[src/rtl/waterfall_pkg.sv]
// Shared framebuffer geometry and writer state encoding for the waterfall display path
// (writer, framebuffer and display reader).
package waterfall_pkg;

  localparam int FB_WIDTH  = 320;
  localparam int FB_HEIGHT = 240;
  localparam int FB_FRAME  = 76800;
  localparam int FB_ADDR_W = 17;
  localparam int FB_DATA_W = 8;

  typedef enum logic [1:0] {
    ST_CLEAR = 2'd0,
    ST_RUN   = 2'd1,
    ST_PAD   = 2'd2,
    ST_DRAIN = 2'd3
  } wf_state_e;

endpackage

[src/rtl/waterfall_writer.sv]
// Streams spectrum lines into a circular framebuffer, padding short lines and dropping
// overlong ones, with a zero-fill clear pass after reset or on request.
module waterfall_writer
  import waterfall_pkg::*;
#(
  parameter int WIDTH  = FB_WIDTH,
  parameter int HEIGHT = FB_HEIGHT,
  parameter int ADDR_W = FB_ADDR_W,
  parameter int DATA_W = FB_DATA_W
) (
  input  logic              clk,
  input  logic              reset,
  input  logic [DATA_W-1:0] s_data,
  input  logic              s_valid,
  input  logic              s_last,
  output logic              s_ready,
  input  logic              mem_ready,
  input  logic              clear_req,
  output logic [ADDR_W-1:0] addr,
  output logic [DATA_W-1:0] wdata,
  output logic              w_enable,
  output logic [7:0]        head_row,
  output logic              line_done,
  output logic              clearing,
  output logic              err_overrun
);

  localparam int FRAME = WIDTH * HEIGHT;
  localparam int COL_W = (WIDTH > 1) ? $clog2(WIDTH) : 1;
  localparam int ROW_W = (HEIGHT > 1) ? $clog2(HEIGHT) : 1;

  localparam logic [COL_W-1:0]  COL_LAST = COL_W'(WIDTH - 1);
  localparam logic [ROW_W-1:0]  ROW_LAST = ROW_W'(HEIGHT - 1);
  localparam logic [ADDR_W-1:0] PTR_LAST = ADDR_W'(FRAME - 1);

  wf_state_e         state_q, state_d;
  logic [ADDR_W-1:0] ptr_q, ptr_d;
  logic [COL_W-1:0]  col_q, col_d;
  logic [ROW_W-1:0]  row_q, row_d;
  logic              err_q, err_d;

  logic col_last;
  logic line_write;

  assign col_last = (col_q == COL_LAST);

  // Handshake and write strobe are combinational so an accepted beat is written the same cycle.
  always_comb begin
    s_ready  = 1'b0;
    w_enable = 1'b0;
    wdata    = '0;
    case (state_q)
      ST_RUN: begin
        s_ready  = mem_ready;
        w_enable = s_valid && mem_ready;
        wdata    = s_data;
      end
      ST_PAD:   w_enable = mem_ready;
      ST_DRAIN: s_ready  = 1'b1;
      ST_CLEAR: w_enable = mem_ready;
      default: ;
    endcase
    if (reset) begin
      w_enable = 1'b0;
    end
  end

  assign line_write  = w_enable && (state_q == ST_RUN || state_q == ST_PAD);
  assign line_done   = line_write && col_last;
  assign addr        = ptr_q;
  assign head_row    = 8'(row_q);
  assign clearing    = (state_q == ST_CLEAR);
  assign err_overrun = err_q;

  always_comb begin
    state_d = state_q;
    ptr_d   = ptr_q;
    col_d   = col_q;
    row_d   = row_q;
    err_d   = err_q;

    // Position bookkeeping for line writes; row wrap also wraps the pointer so no multiply is needed.
    if (line_write) begin
      if (col_last) begin
        col_d = '0;
        if (row_q == ROW_LAST) begin
          row_d = '0;
          ptr_d = '0;
        end else begin
          row_d = row_q + ROW_W'(1);
          ptr_d = ptr_q + ADDR_W'(1);
        end
      end else begin
        col_d = col_q + COL_W'(1);
        ptr_d = ptr_q + ADDR_W'(1);
      end
    end

    case (state_q)
      ST_RUN: begin
        if (s_valid && mem_ready) begin
          if (col_last && !s_last) begin
            state_d = ST_DRAIN;
            err_d   = 1'b1;
          end else if (!col_last && s_last) begin
            state_d = ST_PAD;
          end
        end
      end
      ST_PAD: begin
        if (mem_ready && col_last) begin
          state_d = ST_RUN;
        end
      end
      ST_DRAIN: begin
        if (s_valid && s_last) begin
          state_d = ST_RUN;
        end
      end
      ST_CLEAR: begin
        if (mem_ready) begin
          if (ptr_q == PTR_LAST) begin
            ptr_d   = '0;
            col_d   = '0;
            row_d   = '0;
            state_d = ST_RUN;
          end else begin
            ptr_d = ptr_q + ADDR_W'(1);
          end
        end
      end
      default: state_d = ST_CLEAR;
    endcase

    // A clear request abandons whatever line is in progress and restarts the fill from zero.
    if (clear_req) begin
      state_d = ST_CLEAR;
      ptr_d   = '0;
      col_d   = '0;
      row_d   = '0;
      err_d   = 1'b0;
    end
  end

  always_ff @(posedge clk or posedge reset) begin
    if (reset) begin
      state_q <= ST_CLEAR;
      ptr_q   <= '0;
      col_q   <= '0;
      row_q   <= '0;
      err_q   <= 1'b0;
    end else begin
      state_q <= state_d;
      ptr_q   <= ptr_d;
      col_q   <= col_d;
      row_q   <= row_d;
      err_q   <= err_d;
    end
  end

endmodule
[config.mk]
export PLATFORM = asap7
export DESIGN_NAME = waterfall_writer
export DESIGN_NICKNAME = d
export VERILOG_FILES = /design/src/rtl/waterfall_pkg.sv /design/src/rtl/waterfall_writer.sv
export SDC_FILE = /design/constraint.sdc
export NUM_CORES = 1
export LEC_CHECK = 0
export BUFFER_PORTS_ARGS = -buffer_cell BUFx2_ASAP7_75t_R
export CORE_UTILIZATION = 50
export CORNER = TC
export CTS_CLUSTER_SIZE = 40
export DETAILED_ROUTE_END_ITERATION = 10
export GPL_TIMING_DRIVEN = 0
export MAX_ROUTING_LAYER = M5
export PLACE_DENSITY_LB_ADDON = 0.3
export RECOVER_POWER = 25
export SYNTH_ARGS = -nofsm -noshare
export SYNTH_HDL_FRONTEND = slang
export SYNTH_SLANG_ARGS = --single-unit
export TNS_END_PERCENT = 1
[constraint.sdc]
# times in ps, capacitances in fF
create_clock -name clk -period 1000 [get_ports clk]
set_input_delay 300 -clock clk [delete_from_list [all_inputs] [get_ports clk]]
set_output_delay 300 -clock clk [all_outputs]
set_load 2 [all_outputs]
==> results of run 1 <==
## how the worst max path moves through the flow
stage / depth (start not counted) / slack, ps / to / from
final: 8 / 108 / line_done / reset
after floorplan: 5 / 132 / line_done / reset
after detailed placement: 8 / 161 / line_done / reset
after global routing: 8 / 93 / line_done / reset
after global placement: 7 / 41 / line_done / reset
after CTS: 8 / 160 / line_done / reset
## Yosys cell counts
cell type / count
OAI22x1: 2
AO32x1: 2
OR3x1: 20
AO22x1: 2
XOR2x2: 1
OR4x1: 8
AO211x2: 4
OR2x2: 6
AND2x4: 1
OA211x2: 12
AO21x1: 13
NOR3x1: 6
OR5x1: 4
OAI21x1: 8
AND3x1: 30
OA33x2: 1
BUFx3: 3
TIEHIx1: 1
INVx1: 39
BUFx6f: 1
AND4x1: 12
NAND2x1: 6
AND2x2: 19
OA31x2: 9
AOI21x1: 4
AOI211x1: 3
AND5x1: 4
DFFASRHQNx1: 37
OR4x2: 1
NOR2x1: 6
XNOR2x2: 1
BUFx2: 13
OA21x2: 13
## metrics by stage
step | total power [mW] | cell area [um2] | setup slack [ps] | std cells
floorplan | 0.0298 | 40.5 | 132 | 328
CTS | 0.0551 | 46.9 | 160 | 451
detailed placement | 0.0323 | 46.2 | 161 | 443
global route | 0.0569 | 46.9 | 93.4 | 451
finish | 0.0551 | 46.9 | 108 | 451
global placement | 0.0319 | 46.0 | 41.5 | 442
## layout make-up
| cell class | count | share of cell area |
|---|---|---|
| Clock inverter | 3 | 0.00560 |
| Inverter | 39 | 0.0364 |
| Buffer | 17 | 0.0289 |
| Timing Repair Buffer | 51 | 0.0834 |
| Multi-Input combinational cell | 198 | 0.464 |
| Clock buffer | 5 | 0.00778 |
| Tie cell | 37 | 0.0345 |
| Tap cell | 64 | 0.0398 |
| Sequential cell | 37 | 0.299 |
## cell families after synthesis
| group | count (synthesis) |
|---|---|
| AND/OR/NAND/NOR | 123 |
| AO/OA/AOI/OAI | 73 |
| buffers and inverters | 56 |
| flip-flops | 37 |
| XOR/XNOR | 2 |
| other | 1 |
## flip-flops by register name, summed over array words and instances (netlist names)
name	flops
col_q	9
err_overrun	1
addr	17
state_q	2
head_row	8
## power by group through the flow
stage	Sequential [mW]	Clock, mW	Combinational, mW
6_report	0.0238	0.0237	0.00758
5_1_grt	0.0238	0.0250	0.00801
4_1_cts	0.0238	0.0238	0.00752
3_5_place_dp	0.0248	0	0.00750
3_3_place_gp	0.0248	0	0.00712
2_1_floorplan	0.0248	0	0.00505
## routing by layer
layer	up-vias	GRT usage
M5	0	0.0311
M2	1770	0.202
M7	-	-
M4	38	0.0214
M1	1203	-
M3	173	0.190
M6	0	-
## cells in the final DEF (no fill, tap or decap), types with 3 or more instances in the layout
cell,synthesis,final
AO21x1,13,13
OR2x2,6,6
OA21x2,13,13
AND3x1,30,30
BUFx3,3,3
AO211x2,4,4
OA211x2,12,12
INVx1,39,39
NOR3x1,6,6
TIEHIx1,1,37
NOR2x1,6,6
OA31x2,9,9
AND2x2,19,19
AND4x1,12,12
DFFASRHQNx1,37,37
OAI21x1,8,8
OR5x1,4,4
AOI211x1,3,3
BUFx2,13,68
NAND2x1,6,6
AND5x1,4,4
AOI21x1,4,4
OR4x1,8,8
OR3x1,20,20
## worst register-to-register path, stage by stage, from the launching register on
cell and delay (ps):
DFFASRHQNx1 86, OR4x2 64, OR4x1 59, OA33x2 58
BUFx6f 32, AND3x1 20, OA211x2 30
==> impl_metrics.prom, run 1 <==
# TYPE chip_impl_metric gauge
chip_impl_info{name="outcome",value="finished clean"} 1
chip_impl_metric{name="grt_first_pass_wirelength",unit="um"} 1360
chip_impl_info{name="synth_top_cells_by_area",value="DFFASRHQNx1, AND3x1, OA31x2"} 1
chip_impl_metric{name="ios",unit=""} 52
chip_impl_metric{name="fin_worst_hold_slack",unit="ps"} 56.4
chip_impl_metric{name="detail_route.vias_per_cell",unit=""} 7.06
chip_impl_metric{name="m3_length",unit="um"} 434
chip_impl_metric{name="h-tree-depth",unit=""} 2
chip_impl_metric{name="netSwitchingFraction",unit=""} 0.405
chip_impl_metric{name="syn-cell-area",unit="um2"} 38.9
chip_impl_metric{name="power_frac_seq",unit=""} 0.433
chip_impl_metric{name="routed_wire_length_per_instance",unit="um"} 1.90
chip_impl_metric{name="postSynthRegisterBits",unit=""} 37
chip_impl_metric{name="crit_required",unit="ps"} 700
chip_impl_metric{name="sequential_element_share_of_the_synthesized_area",unit=""} 0.361
chip_impl_info{name="crit_slowest_cell",value="INVx1"} 1
chip_impl_metric{name="fill_cell_instance_count_of_the_final_layout",unit=""} 444
chip_impl_metric{name="finalCritPeriodShare",unit=""} 0.892
chip_impl_metric{name="clock_transition_at_the_registers_of_the_reported_paths",unit="ps"} 39
chip_impl_metric{name="total_grt_usage",unit=""} 0.119
chip_impl_metric{name="worst-r2r-setup-slack",unit="ps"} 646
chip_impl_info{name="crit_path_frequent_cell",value="BUFx2"} 1
chip_impl_metric{name="drt_iter0_markers",unit=""} 86
chip_impl_metric{name="critPathMaxStageDelay",unit="ps"} 84
chip_impl_info{name="hp-class",value="flop to flop"} 1
chip_impl_metric{name="final_core_util",unit=""} 0.620
chip_impl_metric{name="vias",unit=""} 3184
chip_impl_metric{name="synth_fa_ha_area_frac",unit=""} 0
chip_impl_metric{name="final_net_count",unit=""} 400
chip_impl_metric{name="slew_viol_final",unit=""} 0
chip_impl_metric{name="timing.final.setup_violations",unit=""} 0
chip_impl_metric{name="crit_buf_inv",unit=""} 5
chip_impl_metric{name="post_cts_resized",unit=""} 0
chip_impl_info{name="grt_setup_unrepaired",value="no"} 1
chip_impl_info{name="worst_setup_ep_type",value="output pin"} 1
chip_impl_metric{name="drt-pass1-iter-count",unit=""} 4
chip_impl_metric{name="proportion_of_netlist_area_held_by_the_largest_area_contributor",unit=""} 0.361
chip_impl_metric{name="wp_data_arrival",unit="ps"} 592
chip_impl_metric{name="core-area",unit="um2"} 75.6
chip_impl_metric{name="multi_input_comb_area",unit="um2"} 21.8
chip_impl_info{name="timing_worst_setup_path_type",value="input pin to output pin"} 1
chip_impl_metric{name="drt-total-wl",unit="um"} 856
chip_impl_metric{name="postCtsSetupBuffers",unit=""} 0
chip_impl_info{name="min_from",value="err_overrun$_DFFE_PP0P_"} 1
chip_impl_metric{name="power_frac_comb",unit=""} 0.138
chip_impl_metric{name="fmax",unit="GHz"} 1.12
chip_impl_metric{name="synth_area_per_cell",unit="um2"} 0.133
chip_impl_metric{name="clock_sink_total",unit=""} 37
chip_impl_metric{name="cap_violations",unit=""} 0
chip_impl_metric{name="power.leakage",unit="nW"} 37.6
chip_impl_metric{name="critical_path_peak_fanout",unit=""} 21
chip_impl_metric{name="post_synth_and_or_nand_nor_area_fraction",unit=""} 0.304
chip_impl_metric{name="yosys.cell_types.count",unit=""} 33
chip_impl_metric{name="placementRows",unit=""} 32
chip_impl_metric{name="cts-buffers-inserted",unit=""} 5
chip_impl_metric{name="wl_m2",unit="um"} 316
chip_impl_info{name="start_kind",value="input pin"} 1
chip_impl_info{name="root_driver",value="BUFx2"} 1
chip_impl_metric{name="n_antenna_cell",unit=""} 0
chip_impl_metric{name="post_route_cells_drive_above_1_share",unit=""} 0.372
chip_impl_metric{name="grt_start_max_net_pins",unit=""} 22
chip_impl_metric{name="total_negative_setup_slack",unit="ps"} 0
chip_impl_metric{name="drcViolationCount",unit=""} 0
chip_impl_info{name="synth_comb_area_leader",value="simple AND/OR/NAND/NOR gates"} 1
chip_impl_info{name="worstReg2RegStart",value="head_row[0]$_DFF_PP0_"} 1
chip_impl_info{name="worst_r2r_endpoint",value="addr[8]$_DFF_PP0_"} 1
chip_impl_metric{name="dp.final_hpwl",unit="um"} 643
chip_impl_metric{name="cts_max_path_buffers",unit=""} 2
chip_impl_metric{name="worst_ir_drop_vdd",unit="V"} 0.000391
chip_impl_metric{name="grt_pass1_vias",unit=""} 2906
chip_impl_metric{name="m4_length",unit="um"} 72
chip_impl_metric{name="ant_nets",unit=""} 0
chip_impl_metric{name="place.port_buffers",unit=""} 50
chip_impl_metric{name="post_route_minimum_period",unit="ps"} 892
chip_impl_metric{name="part_of_the_power_in_the_clock_network",unit=""} 0.430
chip_impl_metric{name="place_congestion",unit=""} 0.592
chip_impl_metric{name="insertion_delay",unit="ps"} 57
chip_impl_metric{name="net-switching-power",unit="uW"} 22.3
chip_impl_metric{name="grt-ovfl-total",unit=""} 0
chip_impl_metric{name="postSynthCellCount",unit=""} 292
chip_impl_metric{name="share_of_the_synthesized_area_in_compound_gates_ao_oa_aoi_oai",unit=""} 0.247
chip_impl_metric{name="floorplan.die.height",unit="um"} 10.8
chip_impl_metric{name="yosysWarnings",unit=""} 1
chip_impl_metric{name="synthToLayoutAreaGrowth",unit="%"} 20.5
chip_impl_metric{name="worst_r2r_path_depth",unit=""} 6
chip_impl_metric{name="chipWidth",unit="um"} 10.8
chip_impl_info{name="maxUsedRoutingLayer",value="M5"} 1
chip_impl_metric{name="finalHoldViolCount",unit=""} 0
chip_impl_metric{name="timing.max_slew.rel_slack",unit=""} 0.392
chip_impl_metric{name="yosys.area_share.xor_xnor",unit=""} 0.00825
chip_impl_info{name="path_cells",value="BUFx2 -> INVx1 -> BUFx12f -> NAND2x1 -> AOI211x1 -> BUFx2 -> AND2x2 -> BUFx2"} 1
chip_impl_metric{name="cellPowerDensity",unit="nW/um2"} 1180
chip_impl_metric{name="register_area",unit="um2"} 14.0
chip_impl_info{name="crit_family",value="buffers and inverters"} 1
chip_impl_info{name="synth_largest_area_cell",value="DFFASRHQNx1"} 1
chip_impl_metric{name="worst_slew_pin_slew",unit="ps"} 195
chip_impl_info{name="tritoncts",value="built"} 1
chip_impl_metric{name="ctsHoldBuffers",unit=""} 0
chip_impl_metric{name="p_int",unit="uW"} 32.7
chip_impl_metric{name="worst_clk_skew",unit="ps"} 7.06
chip_impl_metric{name="initial_standard_cell_utilization_of_the_core",unit=""} 0.514
chip_impl_metric{name="min_path_cells",unit=""} 1
chip_impl_info{name="hold_path_end",value="err_overrun$_DFFE_PP0P_"} 1
chip_impl_metric{name="die-area",unit="um2"} 117
(Power assumes the default switching activity.)
==> run 2: changes to the inputs <==
Settings changed: PLACE_DENSITY set to 0.74, PLACE_DENSITY_LB_ADDON 0.3 to not set.
==> impl_metrics.prom, run 2 (synthesized netlist as in run 1, its figures left out) <==
# TYPE chip_impl_metric gauge
chip_impl_metric{name="postCtsSetupBuffers",unit=""} 0
chip_impl_metric{name="gr-usage-m4",unit=""} 0.0228
chip_impl_metric{name="place_congestion",unit=""} 0.586
chip_impl_metric{name="post_route_minimum_period",unit="ps"} 856
chip_impl_metric{name="post_layout_nonfiller_instances",unit=""} 451
chip_impl_metric{name="gr-usage-m3",unit=""} 0.189
chip_impl_metric{name="ant_nets",unit=""} 0
chip_impl_metric{name="ios",unit=""} 52
chip_impl_metric{name="cts_max_path_buffers",unit=""} 2
chip_impl_metric{name="use_m2",unit=""} 0.202
chip_impl_info{name="start_kind",value="input pin"} 1
chip_impl_metric{name="critical_path_peak_fanout",unit=""} 30
chip_impl_metric{name="worst_ir_drop_vdd",unit="V"} 0.000393
chip_impl_metric{name="cap_violations",unit=""} 0
chip_impl_metric{name="total_negative_setup_slack",unit="ps"} 0
chip_impl_metric{name="vias",unit=""} 3138
chip_impl_metric{name="fmax",unit="GHz"} 1.17
chip_impl_info{name="tritoncts",value="built"} 1
chip_impl_metric{name="grt_start_max_net_pins",unit=""} 31
chip_impl_metric{name="post_route_cells_drive_above_1_share",unit=""} 0.372
chip_impl_metric{name="clock_transition_at_the_registers_of_the_reported_paths",unit="ps"} 35
chip_impl_metric{name="routed_wire_length_per_instance",unit="um"} 1.86
chip_impl_info{name="hp-class",value="flop to flop"} 1
chip_impl_metric{name="place_inst",unit=""} 443
chip_impl_metric{name="core-area",unit="um2"} 75.6
chip_impl_metric{name="placed_area",unit="um2"} 46.3
chip_impl_metric{name="chipWidth",unit="um"} 10.8
chip_impl_metric{name="dp.final_hpwl",unit="um"} 641
chip_impl_metric{name="n_antenna_cell",unit=""} 0
chip_impl_metric{name="worst_r2r_path_depth",unit=""} 6
chip_impl_metric{name="placementRows",unit=""} 32
chip_impl_metric{name="drt-pass1-iter-count",unit=""} 4
chip_impl_info{name="outcome",value="finished clean"} 1
chip_impl_info{name="most_frequent_cells_in_the_layout",value="BUFx2, INVx1, DFFASRHQNx1, TIEHIx1, AND3x1"} 1
chip_impl_metric{name="timing.final.setup_violations",unit=""} 0
chip_impl_info{name="grt_most_used_layer",value="M2"} 1
chip_impl_metric{name="ctsHoldBuffers",unit=""} 0
chip_impl_metric{name="largest_register_ff_count",unit=""} 17
chip_impl_metric{name="h-tree-depth",unit=""} 2
chip_impl_metric{name="cellPowerDensity",unit="nW/um2"} 1140
chip_impl_metric{name="drt_iter0_markers",unit=""} 87
chip_impl_metric{name="grt_first_pass_wirelength",unit="um"} 1350
chip_impl_metric{name="finalCritPeriodShare",unit=""} 0.856
chip_impl_info{name="grt_setup_unrepaired",value="no"} 1
chip_impl_metric{name="detail_route.vias_per_cell",unit=""} 6.96
chip_impl_metric{name="min_path_cells",unit=""} 1
chip_impl_metric{name="m4_length",unit="um"} 72
chip_impl_metric{name="place_worst_setup_slack",unit="ps"} 176
chip_impl_metric{name="wl_m2",unit="um"} 305
chip_impl_metric{name="grt_pass1_vias",unit=""} 2955
chip_impl_metric{name="postLayoutSetupSlackWorst",unit="ps"} 144
chip_impl_metric{name="drcViolationCount",unit=""} 0
chip_impl_metric{name="die-area",unit="um2"} 117
chip_impl_metric{name="insertion_delay",unit="ps"} 54
chip_impl_metric{name="finalHoldViolCount",unit=""} 0
chip_impl_info{name="mostFrequentLayoutCell",value="BUFx2"} 1
chip_impl_metric{name="fin_area",unit="um2"} 46.9
chip_impl_metric{name="grt-ovfl-total",unit=""} 0
chip_impl_metric{name="drt-total-wl",unit="um"} 838
chip_impl_metric{name="worst_clk_skew",unit="ps"} 6.23
chip_impl_metric{name="initial_standard_cell_utilization_of_the_core",unit=""} 0.514
chip_impl_metric{name="timing.max_slew.rel_slack",unit=""} 0.657
chip_impl_metric{name="final_net_count",unit=""} 400
chip_impl_metric{name="slew_viol_final",unit=""} 0
chip_impl_metric{name="synthToLayoutAreaGrowth",unit="%"} 20.5
chip_impl_metric{name="crit_required",unit="ps"} 700
chip_impl_metric{name="worst_slew_pin_slew",unit="ps"} 110
chip_impl_metric{name="total_grt_usage",unit=""} 0.119
chip_impl_metric{name="floorplan.die.height",unit="um"} 10.8
chip_impl_info{name="worst_setup_ep_type",value="output pin"} 1
chip_impl_metric{name="wp_data_arrival",unit="ps"} 556
chip_impl_metric{name="post_cts_resized",unit=""} 0
chip_impl_metric{name="place.port_buffers",unit=""} 50
chip_impl_info{name="root_driver",value="BUFx2"} 1
chip_impl_metric{name="cts-buffers-inserted",unit=""} 5
chip_impl_metric{name="m3_length",unit="um"} 424
chip_impl_metric{name="power.leakage",unit="nW"} 37.6
chip_impl_info{name="timing_worst_setup_path_type",value="input pin to output pin"} 1
chip_impl_metric{name="clock_sink_total",unit=""} 37
-- run 2: stage by stage --
stage / hold WS [ps] / power [mW] / util
after floorplan: 55.7 / 0.0298 / -
after global placement: 58.4 / 0.0319 / 0.608
after detailed placement: 59.5 / 0.0324 / 0.613
after CTS: 57.6 / 0.0540 / 0.620
after global routing: 60.0 / 0.0556 / 0.620
final: 57.8 / 0.0536 / 0.620
-- run 2: routing by layer --
layer,vias up,part of all wire
M5,0,0.043
M3,184,0.51
M4,42,0.086
M6,0,0
M1,1203,-
M7,-,0
M2,1709,0.36
-- run 2: final timing paths --
check                                        start                 endpoint  slack, ps
min                        err_overrun$_DFFE_PP0P_  err_overrun$_DFFE_PP0P_         58
min reg2reg                err_overrun$_DFFE_PP0P_  err_overrun$_DFFE_PP0P_         58
max in group asynchronous                    reset    head_row[4]$_DFF_PP0_        655
min in group asynchronous                    reset        addr[3]$_DFF_PP0_        264
max                                          reset                line_done        144
max reg2reg                  head_row[0]$_DFF_PP0_        addr[2]$_DFF_PP0_        648
-- run 2: area by class of cell --
cell class                      count  area (um2)
Buffer                             17        1.36
Tie cell                           37        1.62
Timing Repair Buffer               51        3.97
Clock buffer                        8       0.583
Inverter                           39        1.71
Fill cell                         445        28.7
Tap cell                           64        1.87
Sequential cell                    37        14.0
Multi-Input combinational cell    198        21.8
-- run 2: power breakdown --
group,internal (mW),switching (mW),total (mW)
sequential,0.0237,0.000173,0.0239
combinational,0.00248,0.00514,0.00765
clock,0.00801,0.0140,0.0221
total,0.0342,0.0194,0.0536
-- run 2: worst max-delay path, stage by stage --
cell	delay [ps]
BUFx2	15
INVx1	50
BUFx16f	45
NAND2x1	27
AOI211x1	25
BUFx2	39
AND2x2	27
BUFx2	20
